`src/rtl/mips_pkg.sv`:
```
// Shared MIPS core definitions: datapath widths and immediate-extension modes.
package mips_pkg;

  localparam int IMM_W  = 16;
  localparam int WORD_W = 32;

  typedef enum logic [1:0] {
    EXT_SIGN   = 2'd0,
    EXT_ZERO   = 2'd1,
    EXT_LUI    = 2'd2,
    EXT_BRANCH = 2'd3
  } ext_mode_e;

endpackage

```
`src/rtl/imm_extend_pipe_if.sv`:
```
// Immediate-stage bus: upstream immediate/handshake plus downstream result/handshake.
interface imm_extend_pipe_if
  import mips_pkg::*;
#(
  parameter int IN_W  = IMM_W,
  parameter int OUT_W = WORD_W,
  parameter int TAG_W = 5
);

  logic             in_valid;
  logic             in_ready;
  logic [IN_W-1:0]  in_imm;
  logic [1:0]       in_mode;
  logic [TAG_W-1:0] in_tag;
  logic             out_valid;
  logic             out_ready;
  logic [OUT_W-1:0] out_data;
  logic [TAG_W-1:0] out_tag;

  modport master (
    output in_valid, in_imm, in_mode, in_tag, out_ready,
    input  in_ready, out_valid, out_data, out_tag
  );

  modport slave (
    input  in_valid, in_imm, in_mode, in_tag, out_ready,
    output in_ready, out_valid, out_data, out_tag
  );

endinterface

```
`src/rtl/imm_extend_comb.sv`:
```
// Combinational immediate extender: sign, zero, LUI and branch-offset modes.
module imm_extend_comb
  import mips_pkg::*;
#(
  parameter int IN_W  = IMM_W,
  parameter int OUT_W = WORD_W
) (
  input  logic [IN_W-1:0]  imm,
  input  logic [1:0]       mode,
  output logic [OUT_W-1:0] ext
);

  if (OUT_W < 2 * IN_W) begin : g_width_check
    $error("imm_extend_comb: OUT_W must be >= 2*IN_W");
  end

  logic [OUT_W-1:0] sext;
  logic [OUT_W-1:0] zext;

  assign sext = {{(OUT_W-IN_W){imm[IN_W-1]}}, imm};
  assign zext = {{(OUT_W-IN_W){1'b0}}, imm};

  always_comb begin
    ext = sext;
    case (ext_mode_e'(mode))
      EXT_SIGN:   ext = sext;
      EXT_ZERO:   ext = zext;
      EXT_LUI:    ext = zext << IN_W;
      EXT_BRANCH: ext = sext << 2;
      default:    ext = sext;
    endcase
  end

endmodule

```
`src/rtl/imm_extend_pipe.sv`:
```
// Registered ID/EX immediate-extension stage with tag sideband and 2-entry skid buffer.
module imm_extend_pipe
  import mips_pkg::*;
#(
  parameter int IN_W  = IMM_W,
  parameter int OUT_W = WORD_W,
  parameter int TAG_W = 5
) (
  input  logic              clk,
  input  logic              reset,
  input  logic              flush,
  imm_extend_pipe_if.slave  bus
);

  logic [OUT_W-1:0] ext;
  logic [OUT_W-1:0] main_data, skid_data;
  logic [TAG_W-1:0] main_tag, skid_tag;
  logic             main_v, skid_v, rdy_q;
  logic             main_v_n, skid_v_n;
  logic             ld_main_skid, ld_main_in, ld_skid;
  logic             accept, drain;

  imm_extend_comb #(.IN_W(IN_W), .OUT_W(OUT_W)) u_ext (
    .imm  (bus.in_imm),
    .mode (bus.in_mode),
    .ext  (ext)
  );

  assign accept = bus.in_valid && rdy_q;
  assign drain  = main_v && bus.out_ready;

  // Skid always has priority into main so the older item leaves first.
  always_comb begin
    main_v_n     = main_v;
    skid_v_n     = skid_v;
    ld_main_skid = 1'b0;
    ld_main_in   = 1'b0;
    ld_skid      = 1'b0;
    if (!main_v || drain) begin
      if (skid_v) begin
        ld_main_skid = 1'b1;
        main_v_n     = 1'b1;
        ld_skid      = accept;
        skid_v_n     = accept;
      end else begin
        ld_main_in = accept;
        main_v_n   = accept;
      end
    end else if (accept) begin
      ld_skid  = 1'b1;
      skid_v_n = 1'b1;
    end
  end

  always_ff @(posedge clk) begin
    if (reset) begin
      main_v    <= 1'b0;
      skid_v    <= 1'b0;
      rdy_q     <= 1'b1;
      main_data <= '0;
      main_tag  <= '0;
      skid_data <= '0;
      skid_tag  <= '0;
    end else if (flush) begin
      main_v <= 1'b0;
      skid_v <= 1'b0;
      rdy_q  <= 1'b1;
    end else begin
      main_v <= main_v_n;
      skid_v <= skid_v_n;
      rdy_q  <= !skid_v_n;
      if (ld_main_skid) begin
        main_data <= skid_data;
        main_tag  <= skid_tag;
      end else if (ld_main_in) begin
        main_data <= ext;
        main_tag  <= bus.in_tag;
      end
      if (ld_skid) begin
        skid_data <= ext;
        skid_tag  <= bus.in_tag;
      end
    end
  end

  assign bus.in_ready  = rdy_q;
  assign bus.out_valid = main_v;
  assign bus.out_data  = main_data;
  assign bus.out_tag   = main_tag;

endmodule

```
`src/flat_wrapper.sv`:
```
// flat-port wrapper written by rule: the top's interface ports become plain ports
module imm_extend_pipe_flat import mips_pkg::*;
#(
  parameter int IN_W  = IMM_W,
  parameter int OUT_W = WORD_W,
  parameter int TAG_W = 5
)
  (clk, reset, flush, bus_in_valid, bus_in_imm, bus_in_mode, bus_in_tag, bus_out_ready, bus_in_ready, bus_out_valid, bus_out_data, bus_out_tag);
  imm_extend_pipe_if #(.IN_W(IN_W), .OUT_W(OUT_W), .TAG_W(TAG_W)) bus_i ();
  input  logic clk;
  input  logic reset;
  input  logic flush;
  input wire logic [$bits(bus_i.in_valid)-1:0] bus_in_valid;
  input wire logic [$bits(bus_i.in_imm)-1:0] bus_in_imm;
  input wire logic [$bits(bus_i.in_mode)-1:0] bus_in_mode;
  input wire logic [$bits(bus_i.in_tag)-1:0] bus_in_tag;
  input wire logic [$bits(bus_i.out_ready)-1:0] bus_out_ready;
  output wire logic [$bits(bus_i.in_ready)-1:0] bus_in_ready;
  output wire logic [$bits(bus_i.out_valid)-1:0] bus_out_valid;
  output wire logic [$bits(bus_i.out_data)-1:0] bus_out_data;
  output wire logic [$bits(bus_i.out_tag)-1:0] bus_out_tag;
  assign bus_i.in_valid = bus_in_valid;
  assign bus_i.in_imm = bus_in_imm;
  assign bus_i.in_mode = bus_in_mode;
  assign bus_i.in_tag = bus_in_tag;
  assign bus_i.out_ready = bus_out_ready;
  assign bus_in_ready = bus_i.in_ready;
  assign bus_out_valid = bus_i.out_valid;
  assign bus_out_data = bus_i.out_data;
  assign bus_out_tag = bus_i.out_tag;
  imm_extend_pipe #(.IN_W(IN_W), .OUT_W(OUT_W), .TAG_W(TAG_W)) u_core (.clk(clk), .reset(reset), .flush(flush), .bus(bus_i));
endmodule
```
`config.mk`:
```
export PLATFORM = ihp-sg13g2
export DESIGN_NAME = imm_extend_pipe_flat
export DESIGN_NICKNAME = d
export VERILOG_FILES = /design/src/rtl/mips_pkg.sv /design/src/rtl/imm_extend_pipe_if.sv /design/src/rtl/imm_extend_comb.sv /design/src/rtl/imm_extend_pipe.sv /design/src/flat_wrapper.sv
export SDC_FILE = /design/constraint.sdc
export NUM_CORES = 1
export LEC_CHECK = 0
export BUFFER_PORTS_ARGS = -buffer_cell sg13g2_buf_4
export CORE_MARGIN = 18
export CORE_UTILIZATION = 55
export CTS_BUF_LIST = sg13g2_buf_16
export CTS_CLUSTER_SIZE = 8
export DETAILED_ROUTE_END_ITERATION = 10
export GPL_TIMING_DRIVEN = 0
export PLACE_DENSITY = 0.74
export SETUP_SLACK_MARGIN = 0.1
export SYNTH_ARGS = -nofsm -noshare
export SYNTH_HDL_FRONTEND = slang
export SYNTH_SLANG_ARGS = --single-unit
export TNS_END_PERCENT = 10
```
`constraint.sdc`:
```
create_clock -name clk -period 1.27 [get_ports clk]
set_clock_uncertainty 0.1 [all_clocks]
set_input_delay 0.1905 -clock clk [delete_from_list [all_inputs] [get_ports clk]]
set_output_delay 0.1905 -clock clk [all_outputs]
set_load 0.01 [all_outputs]
```
-- Word level (Yosys, flattened, before mapping)
Index checks and enable logic that the tools add are counted.
- add/subtract/negate cells: 0
- $mul: 0
- div/mod/pow operators: 0
- order comparisons: 0
- equal/unequal tests: 3
- shift operators: 0
- mux-type cells: 15
- bitwise gates (word level): 1
- reductions and logical operators: 10
- operators with widths (operator ; number):
    32-bit one-hot mux with 4 select lines ; 1
    32-bit 2-to-1 mux ; 2
    1-bit 2-to-1 mux ; 10
    5-bit 2-to-1 mux ; 2
    2-bit == test (second input constant) ; 2
    2-bit AND reduction ; 2
    2-bit by 1-bit == test with 1-bit output (second input constant) ; 1
    1-bit logical AND ; 2
    1-bit zero test ; 2
    2-bit zero test ; 1
    2-bit nonzero test ; 1
    2-bit OR reduction ; 1
    1-bit logical OR ; 1
    1-bit NOT ; 1
- register bits: 77
- latch bits: 0
- memory bits (writable): 0
- bits in read-only memories: 0
- input port bits: 28
- output and inout bits: 39
- word-level logic and storage cells: 36
- memories kept: 0

-- Logic depth before layout (Yosys ltp)
Gate-level depths: netlist of run 1.
- depth after elaboration: 5
- mapped depth: 7
- mapped depth without buffers: 4

-- Cells and area by module
A second synthesis of run 1 with hierarchy kept.
- cell total of the unflattened synthesis: 426
- area, all modules: 7673.1 um^2
- modules (own cells, without submodules) (module ; times used ; cells an instance ; area each (um^2) ; sequential area each (um^2)):
    imm_extend_pipe ; 1 ; 349 ; 6519.1 ; 3772.1
    imm_extend_comb ; 1 ; 77 ; 1154.0 ; 0.0

-- Worst setup path after synthesis of run 1
OpenSTA, ideal clock, no wires.
- kind: register to register
- start point: reg u_core.main_v (netlist: u_core.bus.out_valid)
- end point: reg u_core.main_data[1] (netlist: u_core.bus.out_data[1])
- library setup time: 0.125 ns
- arrival: 0.820 ns
- data required time: 1.045 ns
- path slack: 0.225 ns
- cell stages (with the launch flop): 7
- buffers on the path: 2
- clock period less this slack: 1.045 ns
- cells stage by stage: dfrbpq_1 nor2b_2 or3_2 buf_8 buf_8 a221oi_1 nor3_2
- word-level cells in the longest chain between the ends: 5
- elaborated cells on any way between the ends: 8
- classes of those cells: mux (3); reduce/logical (5)
- RTL lines (what ; RTL line ; RTL):
    start, declared ; imm_extend_pipe.sv:18 ; logic main_v, skid_v, rdy_q;
    start signal, assigned ; imm_extend_pipe.sv:69 ; main_v <= main_v_n;
    1-bit zero test / 1-bit logical AND (equally long branches) ; imm_extend_pipe.sv:39, imm_extend_pipe.sv:30 ;
    1-bit logical OR * ; imm_extend_pipe.sv:39 ; if (!main_v || drain) begin
    1-bit 2-to-1 mux ; imm_extend_pipe.sv:39 ;
    2-bit nonzero test (no source line) ; n/a ;
    2-bit AND reduction (no source line) ; n/a ;
    end signal, assigned ; imm_extend_pipe.sv:73 ; main_data <= skid_data;
    end signal, assigned ; imm_extend_pipe.sv:76 ; main_data <= ext;
    end, declared ; imm_extend_pipe.sv:16 ; logic [OUT_W-1:0] main_data, skid_data;
Mark *: on every way between the ends. The rest lies on a longest branch, timed or not.
A chain may end at the register's enable or synchronous reset.

-- Worst setup path in the final report of run 1
- start point: in bus_in_mode[0]
- end point: reg u_core.main_data[13] (netlist: u_core.bus.out_data[13])
- word-level cells in the longest chain between the ends: 4
- elaborated cells on any way between the ends: 7
- classes of those cells: eq/ne (3); mux (3); reduce/logical (1)
- RTL lines (what ; RTL line ; RTL):
    start, declared ; flat_wrapper.sv:15 ; input wire logic [$bits(bus_i.in_mode)-1:0] bus_in_mode;
    2-bit == test, or another cell as far along ; imm_extend_comb.sv:25 ; case (ext_mode_e'(mode))
    32-bit one-hot mux with 4 select lines * ; imm_extend_comb.sv:25 ;
    32-bit 2-to-1 mux * ; imm_extend_pipe.sv:75 ; end else if (ld_main_in) begin
    32-bit 2-to-1 mux * ; imm_extend_pipe.sv:72 ; if (ld_main_skid) begin
Mark *: on every way between the ends. The rest lies on a longest branch, timed or not. The select of a mux whose other input is x is not followed.

==> metrics.md, run 1 <==
| Metric | Value |
|---|---|
| Hold Fails Final Rpt | `0` |
| Congestion Overflow GR | `0` |
| Status | `finished, violations left` |
| Final Worst Setup Slack | `0.0544 ns` |
| Vias per inst | `5.95` |
| Layout cell share with drive strength beyond 1 | `24.4%` |
| Fin util | `79.5%` |
| Post-synth top area cell | `dfrbpq_1` |
| P_leak | `287 nW` |
| Initial antenna violation count | `0` |
| GRT Overall Usage | `10.5%` |
| Area grow syn2layout | `38.6%` |
| Max Slew Vio Count | `0` |
| Fmax | `823 MHz` |
| Clock transition at the registers of the reported paths | `0.02 ns` |
| DR WL/cell | `26.7 um` |
| Synth area leaders | `dfrbpq_1 46%, a221oi_1 6.4%, buf_8 6.4%` |
| CTS Hold Bufs | `0` |
| Max-fanout violation count | `1` |
| Number of synthesized register bits | `77` |
| FF-to-FF setup slack | `0.07 ns` |
| Post-layout instance area | `0.0113 mm^2` |
| CP most frequent cell | `buf_8` |
| Worst Path Required | `1.25 ns` |
| Setup Crit Path Kind | `in2reg` |
| Worst ir drop on vdd | `0.0195 V` |
| Final nets | `731` |
| Placed cell area | `0.00992 mm^2` |
| RSZ-0062 raised after global routing | `true` |
| Number of detailed-route iterations in the first pass | `4` |
| GP Congestion | `0.483` |
| Number of I/O pins | `67` |
| Commonest cells after routing, fill and taps aside | `77 x tiehi, 75 x buf_4, 74 x dfrbpq_1` |
| Worst-path maximum fanout | `8` |
| Die height | `158 um` |
| Yosys warnings | `1` |
| Yosys top cell area share | `46.4%` |
| Sequential area share after synthesis | `46.4%` |
| Final critical-path required period | `1.22 ns` |
| Number of diodes | `0` |
| DPL Wire Length | `14500 um` |
| Hold Crit Class | `in2reg` |
| Cell Pwr Density | `599 mW/mm^2` |
| Commonest non-fill, non-tap cell in the layout | `tiehi` |
| H-tree levels | `4` |
| Worst-Skew Late Latency | `0.21 ns` |
| Tcrit/Tclk final | `95.7%` |
| Clock sink total | `77` |
| Die X | `158 um` |
| Synth unique cells | `32` |
| # rows | `31` |
| CTS tree | `built` |
| Rel. slew slack | `91.7%` |
| Startpoint Class | `primary input` |
| N_taps | `0` |
| Cell area after synthesis | `0.00813 mm^2` |
| Post-synthesis area per instance | `16.5 um^2` |
| Iteration-0 DRC Markers | `393` |
| Worst Path Arrival | `1.19 ns` |
| CP Cell Sequence | `buf_8 > buf_2 > and2_1 > buf_8 > buf_4 > buf_8 > buf_4 > a221oi_1 > nand3b_1 > a21oi_1` |
| Endpoints failing setup | `0` |
| Fill cell count | `564` |
| TNS Setup | `0 ns` |
| # DRC | `0` |
| Global-route wire length before repair | `28700 um` |
| Failing checks | `fanout limit` |
| Worst-Margin Slew | `0.209 ns` |
| Cells after Synth | `493` |
| CORE AREA | `0.0142 mm^2` |
| Setup crit end kind | `flip-flop` |
| Die footprint | `0.0248 mm^2` |
| Clock root cell | `buf_16` |
| Port-buffer cells | `63` |
| DR vias | `4188` |
| Routed Antenna Nets | `0` |
| Vias in the first global route | `4272` |
| Initial Util | `57.4%` |
| Max-cap violations | `0` |
| Pin count of the biggest net entering global routing | `17` |
| TritonCTS buffer count | `17` |
| CP peak stage delay | `0.16 ns` |
| DRT Wirelength | `18800 um` |
| DP Worst Slack | `-0.418 ns` |
| CTS Buffer Depth | `2` |
| CP max stage cell | `nand3b_1` |
-- layout make-up --
type | instances | area (um^2) | share of cell area (%)
buffer | 49 | 885 | 7.85
clock buffer | 17 | 771 | 6.84
clock inverter | 3 | 16.3 | 0.145
inverter | 19 | 105 | 0.933
multi-input combinational | 347 | 3470 | 30.8
sequential | 77 | 3780 | 33.5
tie | 77 | 559 | 4.96
timing repair buffer | 115 | 1690 | 15.0
-- state kept, by name (all words and copies together) (netlist names) --
signal and flops:
u_core.skid_data 32, u_core.bus.in_ready 1, u_core.skid_v 1, u_core.bus.out_tag 5
u_core.bus.out_valid 1, u_core.skid_tag 5, u_core.bus.out_data 32
-- critical path, delay by kind of cell --
kind	cells	cell delay, ns
buffers and inverters	6	0.53
and+or+nand+nor	2	0.28
AOI/OAI and AO/OA	2	0.20
-- per-stage QoR --
stage	total power, mW	hold slack (ns)	cells
2_1_floorplan	3.74	0.149	569
6_report	6.75	0.0437	704
4_1_cts	6.75	0.0217	700
3_5_place_dp	3.98	0.190	676
5_1_grt	6.92	0.0323	704
3_3_place_gp	3.95	0.186	632
-- cell usage after synthesis --
library cell / count
a22oi_1: 1
nor3_1: 39
mux2_1: 1
buf_16: 1
tiehi: 1
nor2_2: 1
inv_2: 1
buf_2: 7
nor2_1: 38
nand2b_2: 1
a221oi_1: 36
and2_1: 19
inv_1: 18
a21oi_2: 1
nor3_2: 2
buf_8: 22
nand2_1: 45
or3_2: 1
dfrbpq_1: 77
nor2b_1: 27
o21ai_1: 30
buf_1: 10
nand3b_1: 30
a21oi_1: 39
nor2b_2: 2
a21o_1: 1
buf_4: 9
or3_1: 1
nand2b_1: 14
and3_1: 15
nand2_2: 1
nand3_1: 2
-- worst paths after layout --
check | start | end | cells past startpoint
setup / recovery | bus_in_mode[0] | u_core.bus.out_data[13]$_SDFFE_PP0P_ | 10
hold / removal | flush | u_core.bus.out_valid$_SDFFE_PP0P_ | 2
hold reg to reg | u_core.bus.out_data[17]$_SDFFE_PP0P_ | u_core.bus.out_data[17]$_SDFFE_PP0P_ | 2
setup reg to reg | u_core.bus.out_valid$_SDFFE_PP0P_ | u_core.bus.out_data[30]$_SDFFE_PP0P_ | 8
-- routing by layer --
metal	routed length, um	track usage (%)	part of all wire [%]	vias up
Metal4	1130	0.425	6.0	2
Metal3	8020	15.9	43	171
Metal5	6	0	0.032	-
Metal2	9600	26.8	51	1890
Metal1	-	-	-	2125
-- logic make-up (layout without fill, tap and decap cells) --
family / Yosys count / in the layout / synth area share [%]
buf+inv: 68 / 203 / 11.5
simple gates: 238 / 238 / 27.2
flops: 77 / 77 / 46.4
other cells: 1 / 77 / 0.0892
mux: 1 / 1 / 0.223
compound gates: 108 / 108 / 14.6
-- power by group --
part | total, mW | internal [mW] | switching [mW]
sequential | 3.40 | 3.38 | 0.0259
combinational | 0.617 | 0.314 | 0.302
clock | 2.73 | 1.93 | 0.796
total | 6.75 | 5.63 | 1.12
-- repair_timing --
action / CTS / global route
gates resized for setup: 51 / 28
pin swaps: 7 / 10
setup buffers: 4 / 4
endpoints found under the setup margin: 72 / 69
(Power assumes the default switching activity.)
==> run 2, diff against run 1 <==
- MAX_ROUTING_LAYER: default -> Metal4
- PLACE_DENSITY: 0.74 -> default
- PLACE_DENSITY_LB_ADDON: default -> 0.08
- SKIP_CTS_REPAIR_TIMING: default -> 1
==> run 2 against run 1 <==
- fmax is 0.60% lower
- sequential share of layout area is 1.2 points lower
- the run still ends with fanout limit unresolved
- critical path type is now reg2reg
- count of clock-buffer cells in the layout stayed put
- total power is 1.5% higher
- routed wire length is 4.9% higher
- highest routed layer is now Metal4
- global-route usage is 3.8 points higher
- sequential power hardly changed
- critical endpoint is now u_core.skid_data[7]$_SDFFE_PP0P_
- cell area is 3.6% higher
- flip-flop and latch count stayed put
- die area stayed put
- largest power group unchanged
- setup slack worse by 0.0074 ns
- utilization is 2.9 points higher
==> metrics.md, run 2 (synthesis results as in run 1) <==
| Metric | Value |
|---|---|
| Status | `finished, violations left` |
| Failing checks | `fanout limit` |
| Rel. slew slack | `90.8%` |
| Congestion Overflow GR | `0` |
| Top delay family on crit path | `compound AO/OA/AOI/OAI gates` |
| CP most frequent cell | `buf_4` |
| Commonest non-fill, non-tap cell in the layout | `buf_4` |
| Initial Util | `57.4%` |
| TritonCTS buffer count | `17` |
| Routed Antenna Nets | `0` |
| Worst Path Arrival | `1.21 ns` |
| Worst-Skew Late Latency | `0.21 ns` |
| CTS tree | `built` |
| DR WL/cell | `27.8 um` |
| Max-cap violations | `0` |
| Die footprint | `0.0248 mm^2` |
| Port-buffer cells | `63` |
| Final Power | `6.85 mW` |
| Number of detailed-route iterations in the first pass | `5` |
| Hold Crit Class | `in2reg` |
| Final critical-path required period | `1.22 ns` |
| CP Buf/Inv Count | `3` |
| CORE AREA | `0.0142 mm^2` |
| Number of diodes | `0` |
| Worst ir drop on vdd | `0.0120 V` |
| P_leak | `276 nW` |
| Clock root cell | `buf_16` |
| Vias in the first global route | `4128` |
| Hold Path Cell Cnt | `2` |
| R2R depth | `7` |
| Startpoint Class | `flip-flop` |
| DPL Wire Length | `14600 um` |
| DRT Wirelength | `19700 um` |
| CP Cell Sequence | `nand3b_1 > a21o_1 > buf_4 > buf_8 > buf_4 > a221oi_1 > nor3_2` |
| Worst Path Required | `1.25 ns` |
| Worst-path maximum fanout | `8` |
| Placed cell area | `0.00992 mm^2` |
| H-tree levels | `4` |
| Hold Slack | `0.0402 ns` |
| Worst-Margin Slew | `0.230 ns` |
| Commonest cells after routing, fill and taps aside | `79 x buf_4, 77 x tiehi, 74 x dfrbpq_1` |
| CP peak stage delay | `0.20 ns` |
| Pin count of the biggest net entering global routing | `17` |
| Layout cell share with drive strength beyond 1 | `29.7%` |
| Worst r2r src | `u_core.bus.in_ready$_SDFF_PP1_` |
| # DRC | `0` |
| Hold Crit Start | `flush` |
| Setup crit end kind | `flip-flop` |
| Global-route wire length before repair | `28300 um` |
| Post-layout instance area | `0.0117 mm^2` |
| Tcrit/Tclk final | `96.3%` |
| Critical Path Start | `u_core.bus.in_ready$_SDFF_PP1_` |
| Fmax | `818 MHz` |
| CP max stage cell | `dfrbpq_2` |
| Area grow syn2layout | `43.6%` |
| GRT Overall Usage | `14.3%` |
| Die X | `158 um` |
| N_taps | `0` |
| Hold Fails Final Rpt | `0` |
| Initial antenna violation count | `0` |
| # rows | `31` |
| Vias per inst | `6.04` |
| Number of I/O pins | `67` |
| Endpoints failing setup | `0` |
| CTS Buffer Depth | `2` |
| Max-fanout violation count | `1` |
| Max Slew Vio Count | `0` |
| GP Congestion | `0.597` |
| DR vias | `4275` |
| Clock sink total | `77` |
| Final nets | `735` |
| Setup Crit Path Kind | `reg2reg` |
| Clock transition at the registers of the reported paths | `0.02 ns` |
| Iteration-0 DRC Markers | `322` |
| RSZ-0062 raised after global routing | `true` |
| Die height | `158 um` |
| CP Depth | `7` |
| Cell Pwr Density | `587 mW/mm^2` |
==> run 2: cell count changes in the layout (fill, tap and decap cells not counted), sizes merged <==
cell and delta:
buf +4
==> run 2: cell type report <==
cell class,instances,area [um^2]
clock inverter,3,16.3
multi-input combinational,347,3620
buffer,49,933
sequential,77,3780
inverter,19,105
clock buffer,17,771
tie,77,559
timing repair buffer,119,1890
fill,513,2490
==> run 2: path summary, 6_finish.rpt <==
check,end,slack (ns)
worst max-delay path,u_core.skid_data[7]$_SDFFE_PP0P_,0.05
worst min-delay path,u_core.skid_v$_SDFF_PP0_,0.04
worst max register to register,u_core.skid_data[7]$_SDFFE_PP0P_,0.05
worst min register to register,u_core.bus.out_data[13]$_SDFFE_PP0P_,0.20
==> run 2: metrics by stage <==
| step | cells | TNS, ns | utilization (%) | setup slack [ns] |
|---|---|---|---|---|
| 6_report | 708 | 0 | 82.4 | 0.0470 |
| 5_1_grt | 708 | -0.0161 | 82.4 | -0.0161 |
| 4_1_cts | 696 | -11.80 | 75.5 | -0.342 |
| 3_5_place_dp | 676 | -14.20 | 70.0 | -0.371 |
| 3_3_place_gp | 632 | 0 | 67.7 | 0.132 |
| 2_1_floorplan | 569 | 0 | - | 0.225 |
==> run 2: metal layers <==
layer   up-vias  routed length [um]  track usage (%)
Metal1     2127                   -                -
Metal2     1922               10400             27.4
Metal3      226                8010             15.1
Metal4        0                1280            0.148
Metal5        -                   0                -
==> run 2: power by group <==
group	switching (mW)	internal [mW]
Clock	0.821	1.93
Sequential	0.0269	3.38
Combinational	0.328	0.364
Total	1.18	5.67
==> run 3, diff against run 2 <==
- GPL_TIMING_DRIVEN: 0 -> 1
==> run 3 against run 2 <==
- the flow still finishes with violations (fanout limit)
- setup slack better by 0.058 ns
- flip-flop and latch count stayed put
- non-clock buffer count down 15
- register-to-register slack improved by 0.06 ns
- via count decreased by 3.3%
- routed wire length down 13%
- sequential power hardly changed
- combinational power is 23% lower
- total power down 2.7%
- clock power barely moved
- die area stayed put
==> metrics.md, run 3 (synthesis results as in run 1) <==
| Metric | Value |
|---|---|
| Routed length on Metal4 | `925 um` |
| CP peak stage delay | `0.20 ns` |
| Clock sink total | `77` |
| N_taps | `0` |
| Hold Crit Class | `in2reg` |
| DPL Wire Length | `13200 um` |
| Commonest cells after routing, fill and taps aside | `77 x tiehi, 76 x dfrbpq_1, 70 x buf_4` |
| Number of detailed-route iterations in the first pass | `4` |
| Initial Util | `57.4%` |
| Post-layout instance area | `0.0106 mm^2` |
| Rel. slew slack | `91.3%` |
| Commonest non-fill, non-tap cell in the layout | `tiehi` |
| H-tree levels | `4` |
| Worst flop-to-flop path endpoint | `u_core.bus.out_data[22]$_SDFFE_PP0P_` |
| Die footprint | `0.0248 mm^2` |
| Number of diodes | `0` |
| Vias in the first global route | `4152` |
| Placed cell area | `0.00957 mm^2` |
| Global-route wire length before repair | `26800 um` |
| Metal3 routed wirelength | `7310 um` |
| Layout cell share with drive strength beyond 1 | `19.5%` |
| Hold endpoint | `u_core.skid_v$_SDFF_PP0_` |
| Hold Fails Final Rpt | `0` |
| Max Slew Vio Count | `0` |
| Final Power | `6.67 mW` |
| RSZ-0062 raised after global routing | `true` |
| Routed Antenna Nets | `0` |
| DP Worst Slack | `-0.0605 ns` |
| CP Cell Sequence | `nor2b_2 > or3_2 > buf_8 > buf_1 > nand3b_1 > o21ai_1` |
| Final Worst Setup Slack | `0.105 ns` |
| Hold Crit Start | `flush` |
| Endpoints failing setup | `0` |
| Worst-Skew Late Latency | `0.22 ns` |
| Comb pwr share | `8.0%` |
| GP Congestion | `0.601` |
| Hold Path Cell Cnt | `2` |
| Switching Fraction | `16.6%` |
| Die height | `158 um` |
| Number of I/O pins | `67` |
| Pin count of the biggest net entering global routing | `17` |
| CTS Buffer Depth | `2` |
| Non-filler instance count after layout | `693` |
| Clock root cell | `buf_16` |
| Port-buffer cells | `66` |
| Iteration-0 DRC Markers | `331` |
| DR vias | `4133` |
| CORE AREA | `0.0142 mm^2` |
| TritonCTS buffer count | `17` |
| DRT Wirelength | `17200 um` |
| Setup Crit Path Kind | `reg2reg` |
| Clock group share of total power | `41.0%` |
| Area grow syn2layout | `30.5%` |
| GRT Overall Usage | `13.3%` |
| Failing checks | `fanout limit` |
| Worst r2r src | `u_core.bus.out_valid$_SDFFE_PP0P_` |
| Flop pwr share | `51.0%` |
| Hold Slack | `0.0318 ns` |
| Clock transition at the registers of the reported paths | `0.02 ns` |
| # rows | `31` |
| Startpoint Class | `flip-flop` |
| DR WL/cell | `24.8 um` |
| Worst Path Required | `1.25 ns` |
| FF-to-FF setup slack | `0.11 ns` |
| Initial antenna violation count | `0` |
| Worst-path maximum fanout | `8` |
| Placed cell count | `663` |
| Congestion Overflow GR | `0` |
| Max-fanout violation count | `1` |
| Cell-internal power | `5.56 mW` |
| Metal2 WL | `8950 um` |
| Max-cap violations | `0` |
| # DRC | `0` |
| Worst ir drop on vdd | `0.00749 V` |
| Worst-Margin Slew | `0.218 ns` |
| Final nets | `720` |
| Final critical-path required period | `1.16 ns` |
| Tcrit/Tclk final | `91.7%` |
| Fmax | `858 MHz` |
| R2R depth | `6` |
| Status | `finished, violations left` |
| CP max stage cell | `dfrbpq_1` |
| Die X | `158 um` |
| CTS tree | `built` |
| Cell Pwr Density | `628 mW/mm^2` |
| Worst Path Arrival | `1.14 ns` |
| Vias per inst | `5.96` |
| P_leak | `302 nW` |
| Net Sw Power | `1.11 mW` |
| Setup crit end kind | `flip-flop` |
[run 3: cell count changes in the layout (fill, tap and decap cells not counted), moves of 2 or more]
cell / delta
nand2_1: +13
nor3_2: -7
nand2_2: -13
a21oi_1: +9
dfrbpq_2: -2
a21oi_2: -9
buf_1: +28
buf_16: -11
nor3_1: +7
buf_2: -4
buf_8: -19
dfrbpq_1: +2
buf_4: -9
[run 3: area by class of cell]
type	instances	area [um^2]
clock buffer	17	771
clock inverter	3	16.3
fill	643	3560
inverter	19	105
multi-input combinational	347	3470
sequential	77	3770
tie	77	559
timing repair buffer	153	1920
[run 3: worst max path at each step]
stage	from	endpoint	slack, ns	cells after the start
floorplan	u_core.bus.out_valid$_SDFFE_PP0P_	u_core.bus.out_data[1]$_SDFFE_PP0P_	0.22	6
global placement	bus_out_ready	u_core.bus.out_data[8]$_SDFFE_PP0P_	0.06	7
detailed placement	flush	u_core.skid_data[16]$_SDFFE_PP0P_	-0.06	8
CTS	u_core.bus.in_ready$_SDFF_PP1_	u_core.skid_data[16]$_SDFFE_PP0P_	-0.02	7
global route	u_core.bus.out_valid$_SDFFE_PP0P_	u_core.bus.out_data[26]$_SDFFE_PP0P_	0.01	6
finish	u_core.bus.out_valid$_SDFFE_PP0P_	u_core.bus.out_data[22]$_SDFFE_PP0P_	0.11	6
[run 3: per-stage QoR]
stage | utilization, % | setup TNS [ns]
3_5_place_dp | 67.5 | -0.317
6_report | 74.9 | 0
5_1_grt | 74.9 | 0
3_3_place_gp | 67.4 | 0
4_1_cts | 73.0 | -0.0218
2_1_floorplan | - | 0
[run 3: routing by layer]
metal / share of wire (%) / up-vias / track usage, %
Metal5: 0 / - / -
Metal4: 5.4 / 0 / 0.222
Metal3: 43 / 151 / 14.5
Metal1: - / 2090 / -
Metal2: 52 / 1892 / 24.7
[run 3: worst max-delay path, delay by kind of cell, from the launching register on]
family	cells	cell delay, ns
buffers and inverters	2	0.20
flip-flops	1	0.20
AO/OA/AOI/OAI	1	0.07
AND/OR/NAND/NOR	3	0.46
[run 3: power groups by stage]
stage | clock network, mW | registers [mW] | logic [mW]
2_1_floorplan | 0 | 3.43 | 0.316
6_report | 2.74 | 3.40 | 0.532
3_3_place_gp | 0 | 3.42 | 0.500
5_1_grt | 2.86 | 3.41 | 0.586
4_1_cts | 2.76 | 3.40 | 0.513
3_5_place_dp | 0 | 3.43 | 0.509
